[config.mk]
export PLATFORM = ihp-sg13g2
export DESIGN_NAME = pid_datapath
export DESIGN_NICKNAME = d
export VERILOG_FILES = /design/src/rtl/pid_pkg.sv /design/src/rtl/pid_mac.sv /design/src/rtl/pid_datapath.sv
export SDC_FILE = /design/constraint.sdc
export NUM_CORES = 1
export LEC_CHECK = 0
export BUFFER_PORTS_ARGS = -buffer_cell sg13g2_buf_2
export CORE_ASPECT_RATIO = 0.75
export CORE_MARGIN = 35
export CORE_UTILIZATION = 55
export DETAILED_ROUTE_END_ITERATION = 8
export PLACE_DENSITY_LB_ADDON = 0.08
export SLEW_MARGIN = 20
export SYNTH_ARGS = -nofsm -noshare
export SYNTH_HDL_FRONTEND = slang
export SYNTH_SLANG_ARGS = --single-unit
[constraint.sdc]
create_clock -name clk -period 4.04 [get_ports clk]
set_input_delay 0.202 -clock clk [delete_from_list [all_inputs] [get_ports clk]]
set_output_delay 0.202 -clock clk [all_outputs]
set_load 0.05 [all_outputs]
[src/rtl/pid_pkg.sv]
// rtl/pid_pkg.sv - widths, limits, state encoding and saturation helpers for pid_datapath
package pid_pkg;

    localparam int DATA_W    = 8;
    localparam int GAIN_W    = 6;
    localparam int ERR_W     = 9;
    localparam int DIFF_W    = 10;
    localparam int INTEG_W   = 12;
    localparam int ACC_W     = 20;
    localparam int OUT_SHIFT = 4;
    localparam int PROD_W    = GAIN_W + 1 + INTEG_W;

    localparam logic [DATA_W-1:0] OUT_MIN = 8'd0;
    localparam logic [DATA_W-1:0] OUT_MAX = 8'd255;

    localparam logic signed [INTEG_W:0] INTEG_SAT_MAX = 13'sd2047;
    localparam logic signed [INTEG_W:0] INTEG_SAT_MIN = -13'sd2048;
    localparam logic signed [ACC_W-1:0] ACC_OUT_MAX   = {{(ACC_W-DATA_W){1'b0}}, OUT_MAX};

    typedef enum logic [2:0] {
        ST_IDLE,
        ST_ERR,
        ST_MUL_P,
        ST_MUL_I,
        ST_MUL_D,
        ST_OUT
    } pid_state_t;

    function automatic logic signed [INTEG_W-1:0] sat_integ(input logic signed [INTEG_W:0] v);
        if (v > INTEG_SAT_MAX)
            return INTEG_SAT_MAX[INTEG_W-1:0];
        else if (v < INTEG_SAT_MIN)
            return INTEG_SAT_MIN[INTEG_W-1:0];
        else
            return v[INTEG_W-1:0];
    endfunction

    function automatic logic [DATA_W-1:0] clamp_out(input logic signed [ACC_W-1:0] acc);
        logic signed [ACC_W-1:0] sh;
        sh = acc >>> OUT_SHIFT;
        if (sh[ACC_W-1])
            return OUT_MIN;
        else if (sh > ACC_OUT_MAX)
            return OUT_MAX;
        else
            return sh[DATA_W-1:0];
    endfunction

endpackage

[src/rtl/pid_mac.sv]
// rtl/pid_mac.sv - shared signed multiplier with 20-bit accumulator for the three PID terms
module pid_mac
    import pid_pkg::*;
(
    input  logic                      clk,
    input  logic                      rst_n,
    input  logic                      i_clr,
    input  logic                      i_en,
    input  logic [GAIN_W-1:0]         i_gain,
    input  logic signed [INTEG_W-1:0] i_opnd,
    output logic signed [ACC_W-1:0]   o_acc
);

    logic signed [PROD_W-1:0] w_gain_x;
    logic signed [PROD_W-1:0] w_opnd_x;
    logic signed [PROD_W-1:0] w_prod;
    logic signed [ACC_W-1:0]  r_acc;

    // Gains are unsigned, so they enter the signed product zero-extended.
    assign w_gain_x = {{(PROD_W-GAIN_W){1'b0}}, i_gain};
    assign w_opnd_x = {{(PROD_W-INTEG_W){i_opnd[INTEG_W-1]}}, i_opnd};
    assign w_prod   = w_gain_x * w_opnd_x;

    always_ff @(posedge clk or negedge rst_n) begin
        if (!rst_n)
            r_acc <= '0;
        else if (i_clr)
            r_acc <= '0;
        else if (i_en)
            r_acc <= r_acc + {{(ACC_W-PROD_W){w_prod[PROD_W-1]}}, w_prod};
    end

    assign o_acc = r_acc;

endmodule

[src/rtl/pid_datapath.sv]
// rtl/pid_datapath.sv - sequenced PID controller; PID_ANTI_WINDUP_EN enables integrator clamping
module pid_datapath
    import pid_pkg::*;
(
    input  logic              clk,
    input  logic              rst_n,
    input  logic              ena,
    input  logic              sample_valid,
    input  logic [DATA_W-1:0] setpoint,
    input  logic [DATA_W-1:0] feedback,
    input  logic [GAIN_W-1:0] K_p,
    input  logic [GAIN_W-1:0] K_i,
    input  logic [GAIN_W-1:0] K_d,
    output logic              busy,
    output logic              out_valid,
    output logic [DATA_W-1:0] pid_out
);

    pid_state_t r_state, w_next;
    logic                      w_accept;
    logic [DATA_W-1:0]         r_sp, r_fb;
    logic [GAIN_W-1:0]         r_kp, r_ki, r_kd;
    logic signed [ERR_W-1:0]   r_e;
    logic signed [DIFF_W-1:0]  r_d;
    logic signed [INTEG_W-1:0] r_integ;
    logic                      r_out_valid;
    logic [DATA_W-1:0]         r_pid_out;

    logic signed [ERR_W-1:0]   w_e;
    logic signed [DIFF_W-1:0]  w_d;
    logic signed [INTEG_W:0]   w_integ_sum;
    logic                      w_hold_integ;
    logic                      w_mac_clr, w_mac_en;
    logic [GAIN_W-1:0]         w_mac_gain;
    logic signed [INTEG_W-1:0] w_mac_opnd;
    logic signed [ACC_W-1:0]   w_acc;

    // r_e keeps the current error and doubles as e_prev for the next sample.
    assign w_e         = {1'b0, r_sp} - {1'b0, r_fb};
    assign w_d         = {w_e[ERR_W-1], w_e} - {r_e[ERR_W-1], r_e};
    assign w_integ_sum = {r_integ[INTEG_W-1], r_integ} + {{(INTEG_W+1-ERR_W){w_e[ERR_W-1]}}, w_e};

`ifdef PID_ANTI_WINDUP_EN
    assign w_hold_integ = ((r_pid_out == OUT_MAX) && !w_e[ERR_W-1] && (w_e != '0)) ||
                          ((r_pid_out == OUT_MIN) &&  w_e[ERR_W-1]);
`else
    assign w_hold_integ = 1'b0;
`endif

    always_comb begin
        w_next   = r_state;
        w_accept = 1'b0;
        case (r_state)
            ST_IDLE: begin
                if (sample_valid && ena) begin
                    w_accept = 1'b1;
                    w_next   = ST_ERR;
                end
            end
            ST_ERR:   w_next = ST_MUL_P;
            ST_MUL_P: w_next = ST_MUL_I;
            ST_MUL_I: w_next = ST_MUL_D;
            ST_MUL_D: w_next = ST_OUT;
            ST_OUT:   w_next = ST_IDLE;
            default:  w_next = ST_IDLE;
        endcase
    end

    always_comb begin
        w_mac_clr  = (r_state == ST_ERR);
        w_mac_en   = 1'b0;
        w_mac_gain = '0;
        w_mac_opnd = '0;
        case (r_state)
            ST_MUL_P: begin
                w_mac_en   = 1'b1;
                w_mac_gain = r_kp;
                w_mac_opnd = {{(INTEG_W-ERR_W){r_e[ERR_W-1]}}, r_e};
            end
            ST_MUL_I: begin
                w_mac_en   = 1'b1;
                w_mac_gain = r_ki;
                w_mac_opnd = r_integ;
            end
            ST_MUL_D: begin
                w_mac_en   = 1'b1;
                w_mac_gain = r_kd;
                w_mac_opnd = {{(INTEG_W-DIFF_W){r_d[DIFF_W-1]}}, r_d};
            end
            default: ;
        endcase
    end

    pid_mac u_mac (
        .clk    (clk),
        .rst_n  (rst_n),
        .i_clr  (w_mac_clr),
        .i_en   (w_mac_en),
        .i_gain (w_mac_gain),
        .i_opnd (w_mac_opnd),
        .o_acc  (w_acc)
    );

    always_ff @(posedge clk or negedge rst_n) begin
        if (!rst_n) begin
            r_state     <= ST_IDLE;
            r_sp        <= '0;
            r_fb        <= '0;
            r_kp        <= '0;
            r_ki        <= '0;
            r_kd        <= '0;
            r_e         <= '0;
            r_d         <= '0;
            r_integ     <= '0;
            r_out_valid <= 1'b0;
            r_pid_out   <= '0;
        end else begin
            r_state     <= w_next;
            r_out_valid <= 1'b0;
            if (w_accept) begin
                r_sp <= setpoint;
                r_fb <= feedback;
                r_kp <= K_p;
                r_ki <= K_i;
                r_kd <= K_d;
            end
            if (r_state == ST_ERR) begin
                r_e <= w_e;
                r_d <= w_d;
                if (!w_hold_integ)
                    r_integ <= sat_integ(w_integ_sum);
            end
            // Result is registered on leaving OUT so it lands 5 edges after acceptance.
            if (r_state == ST_OUT) begin
                r_pid_out   <= clamp_out(w_acc);
                r_out_valid <= 1'b1;
            end
        end
    end

    assign busy      = (r_state != ST_IDLE);
    assign out_valid = r_out_valid;
    assign pid_out   = r_pid_out;

endmodule

Word-level counts from Yosys, hierarchy flattened --
Cells that the tools add are included.
Storage, ports and cells: memories 0, latch bits 0, register bits after elaboration 97, bits of input ports 38, ROM bits 0, bits in writable memories 0
Cells by class: multiplexer cells 14, eq/ne operators 6, bitwise logic cells 0, magnitude comparators 3, reduce and logical (&&, ||, !) cells 5, multipliers 1, $add $sub $neg 4, shifts and indexed selects 0, div/mod/pow operators 0
Operators with widths (count):
- 20-bit 2-to-1 mux | 2
- 12-bit one-hot mux with 3 select lines | 1
- 12-bit 2-to-1 mux | 2
- 20-bit adder | 1
- 7-bit by 12-bit multiplier with 19-bit output | 1
- 6-bit one-hot mux with 3 select lines | 1
- 16-bit by 9-bit > comparator with 1-bit output, second input constant | 1
- 8-bit 2-to-1 mux | 2
- 3-bit one-hot mux with 5 select lines | 1
- 12-bit by 9-bit adder with 13-bit output | 1
- 13-bit by 12-bit > comparator with 1-bit output, second input constant | 1
- 13-bit by 12-bit < comparator with 1-bit output, second input constant | 1
- 9-bit by 9-bit subtractor with 10-bit output | 1
- 8-bit by 8-bit subtractor with 9-bit output | 1
- 3-bit by 2-bit equality test with 1-bit output, second input constant | 2
- 3-bit equality test, second input constant | 2
- 1-bit 2-to-1 mux | 4
- 3-bit by 1-bit equality test with 1-bit output, second input constant | 1
- 3-bit logical NOT | 1
- 3-bit 2-to-1 mux | 1
- 3-bit nonzero test | 1
- 3-bit OR reduction | 1
- 2-bit inequality test, second input constant | 1
- 2-bit nonzero test | 1
- 1-bit logical AND | 1

Depth between registers and ports, before layout --
Gate-level depths: netlist of run 1.
depth in word-level cells 6, gate-level depth with buffers 33, gate-level depth less buffers 24

Modules after synthesis --
From an unflattened synthesis of run 1, not the netlist that was laid out.
Unflattened totals: cells, all modules 1324, area total of the unflattened synthesis 17382.9 um^2
By module, submodules not included:
- pid_datapath | sequential area each 3772.1 um^2, instances 1, area each 8886.7 um^2, cells each 580
- pid_mac | sequential area each 979.8 um^2, instances 1, area each 8496.2 um^2, cells each 744

Worst setup path after synthesis of run 1 --
OpenSTA, ideal clock, no wires.
path type reg-to-reg, from register r_state[1], to register u_mac.r_acc[19] (netlist: u_mac.o_acc[19]), stages on the path, launching flop included 32, required time 3914 ps, arrival time 3906 ps, buffers on the path 7, setup slack 8 ps, clock period less this slack 4032 ps, path through dfrbpq_1 > buf_8 > nor2_2 > buf_8 > nand3_1 > buf_4 > a22oi_1 > buf_4 > xnor2_1 > xnor2_1 > a221oi_1 > xnor2_1 > xnor2_1 > a21o_1 > buf_2 > nand3b_1 > a22oi_1 > o21ai_1 > a221oi_1 > buf_2 > o21ai_1 > buf_4 > nor2_2 > a21oi_2 > xor2_1 > nand3b_1 > nand3_1 > nor4_2 > mux2_2 > or3_1 > a221oi_1 > o21ai_1
On the way: word-level cells in the longest chain between the ends 6
RTL lines:
- start, declared | line pid_datapath.sv:19 | pid_state_t r_state, w_next;
- start signal, assigned | line pid_datapath.sv:118 | r_state <= w_next;
- 3-bit equality test / 3-bit by 2-bit equality test with 1-bit output (equally long branches) | line pid_datapath.sv:74 | case (r_state)
- 6-bit one-hot mux with 3 select lines / 12-bit one-hot mux with 3 select lines (equally long branches) | line pid_datapath.sv:74
- 7-bit by 12-bit multiplier with 19-bit output | line pid_mac.sv:22 | assign w_prod = w_gain_x * w_opnd_x;
- 20-bit adder | line pid_mac.sv:30 | r_acc <= r_acc + {{(ACC_W-PROD_W){w_prod[PROD_W-1]}}, w_prod};
- 20-bit 2-to-1 mux | line pid_mac.sv:29 | else if (i_en)
- 20-bit 2-to-1 mux | line pid_mac.sv:27 | else if (i_clr)
- end signal, assigned | line pid_mac.sv:30
- end, declared | line pid_mac.sv:17 | logic signed [ACC_W-1:0] r_acc;
Several ways; a longest one is shown, not always the timed one. The select of a mux whose other input is x is not followed. A chain may end at the register's enable or synchronous reset.

Worst setup path after layout of run 1 --
from register r_state[0], to register u_mac.r_acc[19] (netlist: u_mac.o_acc[19])
The elaborated chain is that of the path after synthesis.

==> summary.md, run 1 <==
| Metric | Value |
|---|---|
| Final period util | `1.06` |
| Gr usage total | `0.0859` |
| CTS tree | `built` |
| Final ANT Viol Nets | `0` |
| Via density | `around 6.1` |
| # rows | `40` |
| # setup viols final | `4` |
| Synth Warn # | `1` |
| Max_slew headroom | `0.798` |
| H-tree levels | `4` |
| Worst setup EP type | `register` |
| Final slew viol count | `0` |
| CP Launch Point | `r_state[0]` |
| Starting DRT DRC Count | `606` |
| Overflow after GRT | `0` |
| DP Worst Slack | `-0.314 ns` |
| # DRC | `0` |
| Antenna violations before repair | `0` |
| Die Width | `between 200 and 300 um` |
| Vias in the first global route | `about 11000` |
| Hold slack | `0.0895 ns` |
| Buffer levels on the longest clock path | `2` |
| Number of port buffers | `between 40 and 50` |
| Routability cong. | `0.496` |
| 1st-pass router iterations | `7` |
| Routed len/inst | `about 23 um` |
| Clock Sink Count | `97` |
| Insertion delay to the later sink of the worst-skew pair | `approximately 0.30 ns` |
| Final nets | `roughly 1900` |
| Syn Inst Count | `around 1400` |
| Fin. Hold Viols | `0` |
| Setup TNS | `-0.722 ns` |
| First-pass GRT wire length | `approximately 67 mm` |
| R2r startpoint | `r_state[0]` |
| Critical Path RT | `approximately 4.2 ns` |
| Final instance area | `22400 um^2` |
| # IOs | `between 40 and 50` |
| Top-area cell type share of the netlist area | `0.262` |
| Critical path class | `reg2reg` |
| Clk slew on worst S/H paths | `approximately 0.030 ns` |
| CP Data Arrival Time | `approximately 4.5 ns` |
| Slew @ Worst Pin | `between 0.5 and 0.6 ns` |
| Total of max-cap violations | `0` |
| Minimum clock period | `4.27 ns` |
| Unrepaired setup endpoints after global routing | `yes` |
| Critical path's slowest cell | `mux2_2` |
| Hold Startpoint | `K_i[3]` |
| R2r setup slk | `-0.23 ns` |
| Core area | `31600 um^2` |
| Library cells used by synthesis | `35` |
| Top cells by count, synth | `nand2_1, o21ai_1, xnor2_1` |
| Share of layout cells above drive strength 1 | `0.106` |
| Avg Cell Area, Syn | `12.9 um^2` |
| Crit path buf inv count | `9` |
| Antenna diode count | `0` |
| Final WL | `about 42 mm` |
| Initial Util | `0.572` |
| Area after DPL | `about 21000 um^2` |
| DP HPWL | `roughly 33 mm` |
| Max Freq | `~0.23 GHz` |
| Main synth FF type | `dfrbpq_1` |
| Die Area | `roughly 64000 um^2` |
| Pins over their fanout limit | `1` |
| Area growth syn-to-layout | `23.5%` |
| Clk root buf | `buf_8` |
| Crit start category | `register` |
| CTS Buf Count | `17` |
| Hold Path Class | `in2reg` |
| Synth area leaders | `dfrbpq_1, xnor2_1, o21ai_1` |
| Synth Net Count | `1441` |
| Cell mode on critical path | `a221oi_1` |
| Sequential share of the synthesized area | `0.262` |
| Worst Slack Setup Final | `-0.231 ns` |
| Die height | `~230 um` |
| Cell taking the most area after synthesis | `dfrbpq_1` |
| Top Family by Delay on Critical Path | `compound AO/OA/AOI/OAI gates` |
| Largest net degree at the start of global routing | `17` |
| Well Taps | `0` |
| Synth Cell Area | `18100 um^2` |
| Status | `finished, violations left` |
| Critical path peak fanout | `7` |
| Count leader, synth | `nand2_1` |
| Failing checks | `fanout limit, setup timing` |
| Routed vias | `about 11000` |
| Clock skew | `around 0.0063 ns` |
| Critical path's largest stage delay | `~0.24 ns` |
| Seq cells post-synth | `just under 100` |
## through the flow
step,util,cells
finish,0.707,1856
CTS,0.693,1818
detailed placement,0.653,1744
floorplan,-,1403
global placement,0.653,1744
global route,0.707,1856
## flip-flops by register name, summed over array words and instances (netlist names)
register	cells
out_valid	1
pid_out	8
r_d	10
r_e	9
r_fb	8
r_integ	12
r_kd	6
r_ki	6
r_kp	6
r_sp	8
r_state	3
u_mac.o_acc	20
## area by class of cell
type | instances | area (um^2)
clock buffers | 17 | 749
multi-input cells | 1141 | 12200
fillers | 1617 | 9280
clock inverters | 15 | 81.6
repair buffers | 533 | 4250
inverters | 53 | 288
flip-flops and latches | 97 | 4760
## final timing paths
kind / endpoint / depth (start not counted)
worst max register to register: u_mac.o_acc[19] / 32
max in group asynchronous: u_mac.o_acc[2] / 4
min in group asynchronous: r_d[9] / 1
worst min-delay path: r_ki[3] / 2
worst min register to register: pid_out[0] / 2
worst max-delay path: u_mac.o_acc[19] / 32
## per-layer routing
metal   wire, um  track usage  vias up  part of all wire
Metal4      1760            0        4             0.042
Metal2     20400        0.196     5110              0.49
Metal3     19800        0.151      357              0.47
Metal1         -            -     5833                 -
Metal5        37            0        -           0.00088
## what timing repair did
item                                    CTS  global route
hold buffers                              0             0
gates resized for setup                  29            32
setup buffers                            42            39
endpoints found under the setup margin    5             9
pin swaps                                50            67
## cell families (layout without fill, tap and decap cells)
group           Yosys count  after routing  synth area share
buf+inv                 165            618            0.0739
simple gates            544            544             0.261
xor+xnor                145            145             0.116
compound gates          383            383             0.217
mux                      69             69            0.0692
flops                    97             97             0.262
## placed cells by master (no fill, tap or decap), types with 8 or more instances in the layout
| cell type | n |
|---|---|
| a21oi_1 | 81 |
| nor3_1 | 29 |
| o21ai_1 | 155 |
| nor3_2 | 8 |
| nand2b_1 | 32 |
| nand2_1 | 149 |
| buf_4 | 8 |
| or3_1 | 9 |
| buf_1 | 416 |
| mux2_1 | 67 |
| and2_1 | 51 |
| nand2_2 | 15 |
| and3_1 | 12 |
| nor4_1 | 8 |
| a21o_1 | 36 |
| nor2_1 | 102 |
| nand3_1 | 50 |
| a221oi_1 | 34 |
| nor2b_1 | 18 |
| inv_1 | 68 |
| and4_1 | 8 |
| xor2_1 | 31 |
| dfrbpq_1 | 94 |
| or2_1 | 15 |
| buf_16 | 16 |
| xnor2_1 | 114 |
| nor2_2 | 8 |
| a21oi_2 | 13 |
| buf_8 | 10 |
| buf_2 | 100 |
| a22oi_1 | 62 |
Power of run 1 is left out: the tool's default activity adds up to more than one toggle a clock period on the data nets, which glitch-free logic cannot reach.
==> run 2, diff against run 1 <==
- GPL_TIMING_DRIVEN: not set -> 0
- clock period: 4.04 -> 4.81 ns (I/O delays scaled with it)
==> run 2 against run 1 <==
Effect of this change: critical path depth increased by 7; register-to-register slack improved by 0.33 ns; the flow finishes with violations (fanout limit); critical endpoint unchanged; worst hold slack improved by 0.030 ns; utilization decreased by 3.0 points; global-route usage increased by 0.10 points; highest routed layer unchanged.
==> summary.md, run 2 (same netlist as run 1, synthesis figures left out) <==
| Metric | Value |
|---|---|
| Clk root buf | `buf_8 (unchanged)` |
| Final slew viol count | `0 (unchanged)` |
| Well Taps | `0 (unchanged)` |
| H-tree levels | `4 (unchanged)` |
| Final ANT Viol Nets | `0 (unchanged)` |
| # DRC | `0 (unchanged)` |
| Hold slack | `0.119 ns (was 0.0895 ns)` |
| Critical path's slowest cell | `a221oi_1 (was mux2_2)` |
| Fin. Hold Viols | `0 (unchanged)` |
| Insertion delay to the later sink of the worst-skew pair | `0.31 ns (was 0.30 ns)` |
| Hold Path Class | `in2reg (unchanged)` |
| CTS Hold Bufs | `0 (unchanged)` |
| Slew @ Worst Pin | `0.421 ns (was 0.508 ns)` |
| Vias in the first global route | `10200 (was 11000)` |
| Status | `finished, violations left (unchanged)` |
| Number of port buffers | `47 (unchanged)` |
| Overflow after GRT | `0 (unchanged)` |
| Antenna violations before repair | `0 (unchanged)` |
| Unrepaired setup endpoints after global routing | `yes (unchanged)` |
| Clock Sink Count | `97 (unchanged)` |
| Die Width | `280 um (unchanged)` |
| 1st-pass router iterations | `5 (was 7)` |
| Die Area | `63500 um^2 (unchanged)` |
| Minimum clock period | `4.71 ns (was 4.27 ns)` |
| Critical path class | `reg2reg (unchanged)` |
| Routed vias | `10800 (was 11300)` |
| Worst setup EP type | `register (unchanged)` |
| # rows | `40 (unchanged)` |
| Die height | `227 um (unchanged)` |
| Gr usage total | `0.0869 (was 0.0859)` |
| Critical path peak fanout | `8 (was 7)` |
| Largest net degree at the start of global routing | `17 (unchanged)` |
| Final WL | `44.4 mm (was 42.1 mm)` |
| First-pass GRT wire length | `66.1 mm (was 67.0 mm)` |
| DP HPWL | `33.8 mm (was 33.2 mm)` |
| Area growth syn-to-layout | `18.2% (was 23.5%)` |
| # IOs | `48 (unchanged)` |
| Max Freq | `0.212 GHz (was 0.234 GHz)` |
| CTS tree | `built (unchanged)` |
| Initial Util | `0.572 (unchanged)` |
| Starting DRT DRC Count | `694 (was 606)` |
| Routability cong. | `0.504 (was 0.496)` |
| Antenna diode count | `0 (unchanged)` |
| Routed len/inst | `26.2 um (was 22.7 um)` |
| Commonest cells after routing, fill and taps aside | `buf_1, o21ai_1, nand2_1, xnor2_1, nor2_1 (unchanged)` |
| Cell mode on critical path | `a221oi_1 (unchanged)` |
| Commonest non-fill, non-tap cell in the layout | `buf_1 (unchanged)` |
| Pins over their fanout limit | `1 (unchanged)` |
| Area after DPL | `19000 um^2 (was 20700 um^2)` |
| Clk slew on worst S/H paths | `0.03 ns (about the same)` |
| Share of layout cells above drive strength 1 | `0.123 (was 0.106)` |
| Via density | `6.39 (was 6.09)` |
| Core area | `31600 um^2 (unchanged)` |
| Total of max-cap violations | `0 (unchanged)` |
| Max_slew headroom | `0.832 (was 0.798)` |
| CTS Buf Count | `17 (unchanged)` |
| Buffer levels on the longest clock path | `2 (unchanged)` |
| # setup viols final | `0 (was 4)` |
| CP Data Arrival Time | `4.88 ns (was 4.45 ns)` |
| Max reg flops | `20 (unchanged)` |
| Critical Path RT | `4.98 ns (was 4.22 ns)` |
| Clock skew | `0.0171 ns (was 0.00631 ns)` |
| Final instance area | `21400 um^2 (was 22400 um^2)` |
| Failing checks | `fanout limit (was fanout limit, setup timing)` |
| Final nets | `1721 (was 1881)` |
| Final period util | `0.979 (was 1.06)` |
| Crit start category | `register (unchanged)` |
| Critical path's largest stage delay | `0.27 ns (was 0.24 ns)` |
## run 2: cell types whose count changed in the layout (fill, tap and decap cells not counted), moves of 3 or more
cell and delta:
buf_1 -172, buf_4 +11, nand2_2 +3, buf_8 +4
nand2_1 -3, buf_2 -5
## run 2: worst paths after layout
check	startpoint	to	slack, ns	depth (start not counted)
min in group asynchronous	rst_n	u_mac.o_acc[7]	0.32	2
hold / removal	setpoint[6]	r_sp[6]	0.12	2
setup reg to reg	r_state[2]	u_mac.o_acc[19]	0.10	39
setup / recovery	r_state[2]	u_mac.o_acc[19]	0.10	39
hold reg to reg	r_d[7]	r_d[7]	0.29	2
max in group asynchronous	rst_n	r_kp[3]	3.49	6
## run 2: metrics by stage
stage / TNS, ns / worst slack [ns] / util / std cells
2_1_floorplan: 0 / 0.778 / - / 1403
3_3_place_gp: 0 / 0.0612 / 0.586 / 1450
6_report: 0 / 0.103 / 0.676 / 1696
3_5_place_dp: -2.36 / -0.644 / 0.602 / 1520
5_1_grt: -0.712 / -0.231 / 0.676 / 1696
4_1_cts: 0 / 0.000978 / 0.638 / 1582
## run 2: timing repair
action / CTS / global route
gates cloned: 0 / 0
setup buffers: 31 / 118
setup endpoints to repair: 8 / 8
resized for setup: 26 / 73
pin swaps: 26 / 94
## run 2: final cells by class
class,instances,area [um^2]
fillers,1670,10200
clock buffers,17,749
flip-flops and latches,97,4750
plain buffers,108,1040
multi-input cells,1141,12200
repair buffers,265,2260
inverters,53,288
clock inverters,15,81.6
## run 2: metal layers
metal	wire (um)	global-route usage	vias to the layer above
Metal1	-	-	5507
Metal3	21800	0.164	376
Metal4	2010	0.00222	10
Metal2	20500	0.183	4937
Metal5	78	0	-
## run 2: worst max-delay path: cells and delay by family, from the launching register on
family / cells / cell delay (ns)
muxes: 1 / 0.23
AOI/OAI and AO/OA: 12 / 1.40
buffers and inverters: 15 / 1.45
and+or+nand+nor: 11 / 1.31
DFF: 1 / 0.18
Power of run 2 is left out for the same reason.
==> run 3, diff against run 2 <==
- CORE_UTILIZATION: 55 -> 36
==> run 3 against run 2 <==
Effect of this change: the flow still finishes with violations (fanout limit); global-route usage down 1.8 points; clock skew shrank 0.0096 ns; non-clock buffer count is 43 lower; fmax rose by 0.20%; worst setup slack improved by 0.0096 ns; final cell count shrank 2.5%; via count down 4.2%; die area increased by 37%; critical path depth decreased by 4; clock-buffer cell count stayed put.
==> summary.md, run 3 (same netlist as run 1, synthesis figures left out) <==
| Metric | Value |
|---|---|
| # IOs | `48 (unchanged)` |
| # setup viols final | `0 (unchanged)` |
| Clk slew on worst S/H paths | `0.04 ns (was 0.03 ns)` |
| Critical R2R Capture | `u_mac.o_acc[19] (unchanged)` |
| Max reg flops | `20 (unchanged)` |
| Overflow after GRT | `0 (unchanged)` |
| Number of port buffers | `47 (unchanged)` |
| Slew @ Worst Pin | `0.450 ns (was 0.421 ns)` |
| Hold Startpoint | `setpoint[7] (was setpoint[6])` |
| Critical path's slowest cell | `mux2_2 (was a221oi_1)` |
| Share of layout cells above drive strength 1 | `0.118 (was 0.123)` |
| Routed vias | `10400 (was 10800)` |
| Insertion delay to the later sink of the worst-skew pair | `0.31 ns (about the same)` |
| Initial Util | `0.370 (was 0.572)` |
| Unrepaired setup endpoints after global routing | `yes (unchanged)` |
| Die Width | `329 um (was 280 um)` |
| Placed Instances | `1519 (was 1520)` |
| Critical path class | `reg2reg (unchanged)` |
| Crit start category | `register (unchanged)` |
| Fin. Hold Viols | `0 (unchanged)` |
| Antenna diode count | `0 (unchanged)` |
| Cell mode on critical path | `buf_1 (was a221oi_1)` |
| Final slew viol count | `0 (unchanged)` |
| Gr usage total | `0.0692 (was 0.0869)` |
| Failing checks | `fanout limit (unchanged)` |
| Status | `finished, violations left (unchanged)` |
| Final WL | `46.6 mm (was 44.4 mm)` |
| Worst Hold Path Cells | `2 (unchanged)` |
| H-tree levels | `4 (unchanged)` |
| Final nets | `1678 (was 1721)` |
| Final period util | `0.977 (was 0.979)` |
| CTS tree | `built (unchanged)` |
| DP HPWL | `36.9 mm (was 33.8 mm)` |
| CTS Buf Count | `17 (unchanged)` |
| Critical path peak fanout | `8 (unchanged)` |
| Total of max-cap violations | `0 (unchanged)` |
| 1st-pass router iterations | `4 (was 5)` |
| Routed len/inst | `28.2 um (was 26.2 um)` |
| Die Area | `86900 um^2 (was 63500 um^2)` |
| Pins over their fanout limit | `1 (unchanged)` |
| Clock Sink Count | `97 (unchanged)` |
| Starting DRT DRC Count | `485 (was 694)` |
| Commonest cells after routing, fill and taps aside | `buf_1, o21ai_1, nand2_1, xnor2_1, nor2_1 (unchanged)` |
| Clock skew | `0.00755 ns (was 0.0171 ns)` |
| CTS Hold Bufs | `0 (unchanged)` |
| Max_slew headroom | `0.820 (was 0.832)` |
| Largest net degree at the start of global routing | `17 (unchanged)` |
| First-pass GRT wire length | `70.2 mm (was 66.1 mm)` |
| Hold Path Class | `in2reg (unchanged)` |
| WHS Endpoint | `r_sp[7] (was r_sp[6])` |
| R2r setup slk | `0.11 ns (was 0.10 ns)` |
| Register-to-Register Path Depth | `35 (was 39)` |
| Routability cong. | `0.478 (was 0.504)` |
| # rows | `50 (was 40)` |
| Critical Path RT | `5.00 ns (was 4.98 ns)` |
| Buffer levels on the longest clock path | `2 (unchanged)` |
| Final ANT Viol Nets | `0 (unchanged)` |
| CP Data Arrival Time | `4.89 ns (was 4.88 ns)` |
| Clk root buf | `buf_8 (unchanged)` |
| Area growth syn-to-layout | `16.1% (was 18.2%)` |
| Top Family by Delay on Critical Path | `simple AND/OR/NAND/NOR gates (was buffers and inverters)` |
| Via density | `6.28 (was 6.39)` |
| Critical path's largest stage delay | `0.23 ns (was 0.27 ns)` |
| R2r startpoint | `r_state[2] (unchanged)` |
| Worst setup EP type | `register (unchanged)` |
| Minimum clock period | `4.70 ns (was 4.71 ns)` |
| Die height | `264 um (was 227 um)` |
| Max Freq | `0.213 GHz (was 0.212 GHz)` |
| Setup TNS | `0 ns (unchanged)` |
| Commonest non-fill, non-tap cell in the layout | `buf_1 (unchanged)` |
| Core area | `48900 um^2 (was 31600 um^2)` |
| Vias in the first global route | `10400 (was 10200)` |
| # DRC | `0 (unchanged)` |
| Crit path buf inv count | `12 (was 15)` |
| Antenna violations before repair | `0 (unchanged)` |
| Non-filler cells, final | `1653 (was 1696)` |
| Well Taps | `0 (unchanged)` |
==> run 3: cell count changes in the layout (fill, tap and decap cells not counted), sizes merged <==
cell / before / now
buf: 390 / 347
==> run 3: stage by stage <==
step                utilization  instance area (um^2)  setup slack, ns  hold slack, ns
floorplan                     -                 18100            0.778           0.263
detailed placement        0.389                 19000           -0.696           0.279
global placement          0.379                 18500          -0.0624           0.275
CTS                       0.416                 20300           0.0102          0.0671
global route              0.430                 21000           -0.257          0.0601
finish                    0.430                 21000            0.112           0.116
==> run 3: routing by layer <==
metal   routed length, um  track usage
Metal2              21300        0.141
Metal3              24500        0.135
Metal4                700     0.000585
Metal5                157    0.0000393
==> run 3: layout make-up <==
class	instances	area, um^2
Fill cell	3158	27900
Multi-Input combinational cell	1141	12200
Sequential cell	97	4750
Timing Repair Buffer	221	1890
Buffer	109	1050
Clock buffer	17	749
Inverter	53	288
Clock inverter	15	81.6
==> run 3: worst max path at each step <==
stage / start / to / slack [ns] / cells after the start
after floorplan: r_state[1] / u_mac.o_acc[19] / 0.78 / 31
after global placement: r_state[1] / u_mac.o_acc[19] / -0.06 / 30
after detailed placement: r_state[0] / u_mac.o_acc[19] / -0.70 / 34
after CTS: r_state[0] / u_mac.o_acc[19] / 0.01 / 33
after global routing: r_state[0] / u_mac.o_acc[19] / -0.26 / 36
final: r_state[2] / u_mac.o_acc[19] / 0.11 / 35
==> run 3: repair_timing <==
action	4_1_cts	5_1_grt
endpoints found under the hold margin	0	0
gates resized for setup	31	52
endpoints found under the setup margin	8	8
pin swaps	36	67
setup buffers	46	60
Power of run 3 is left out for the same reason.
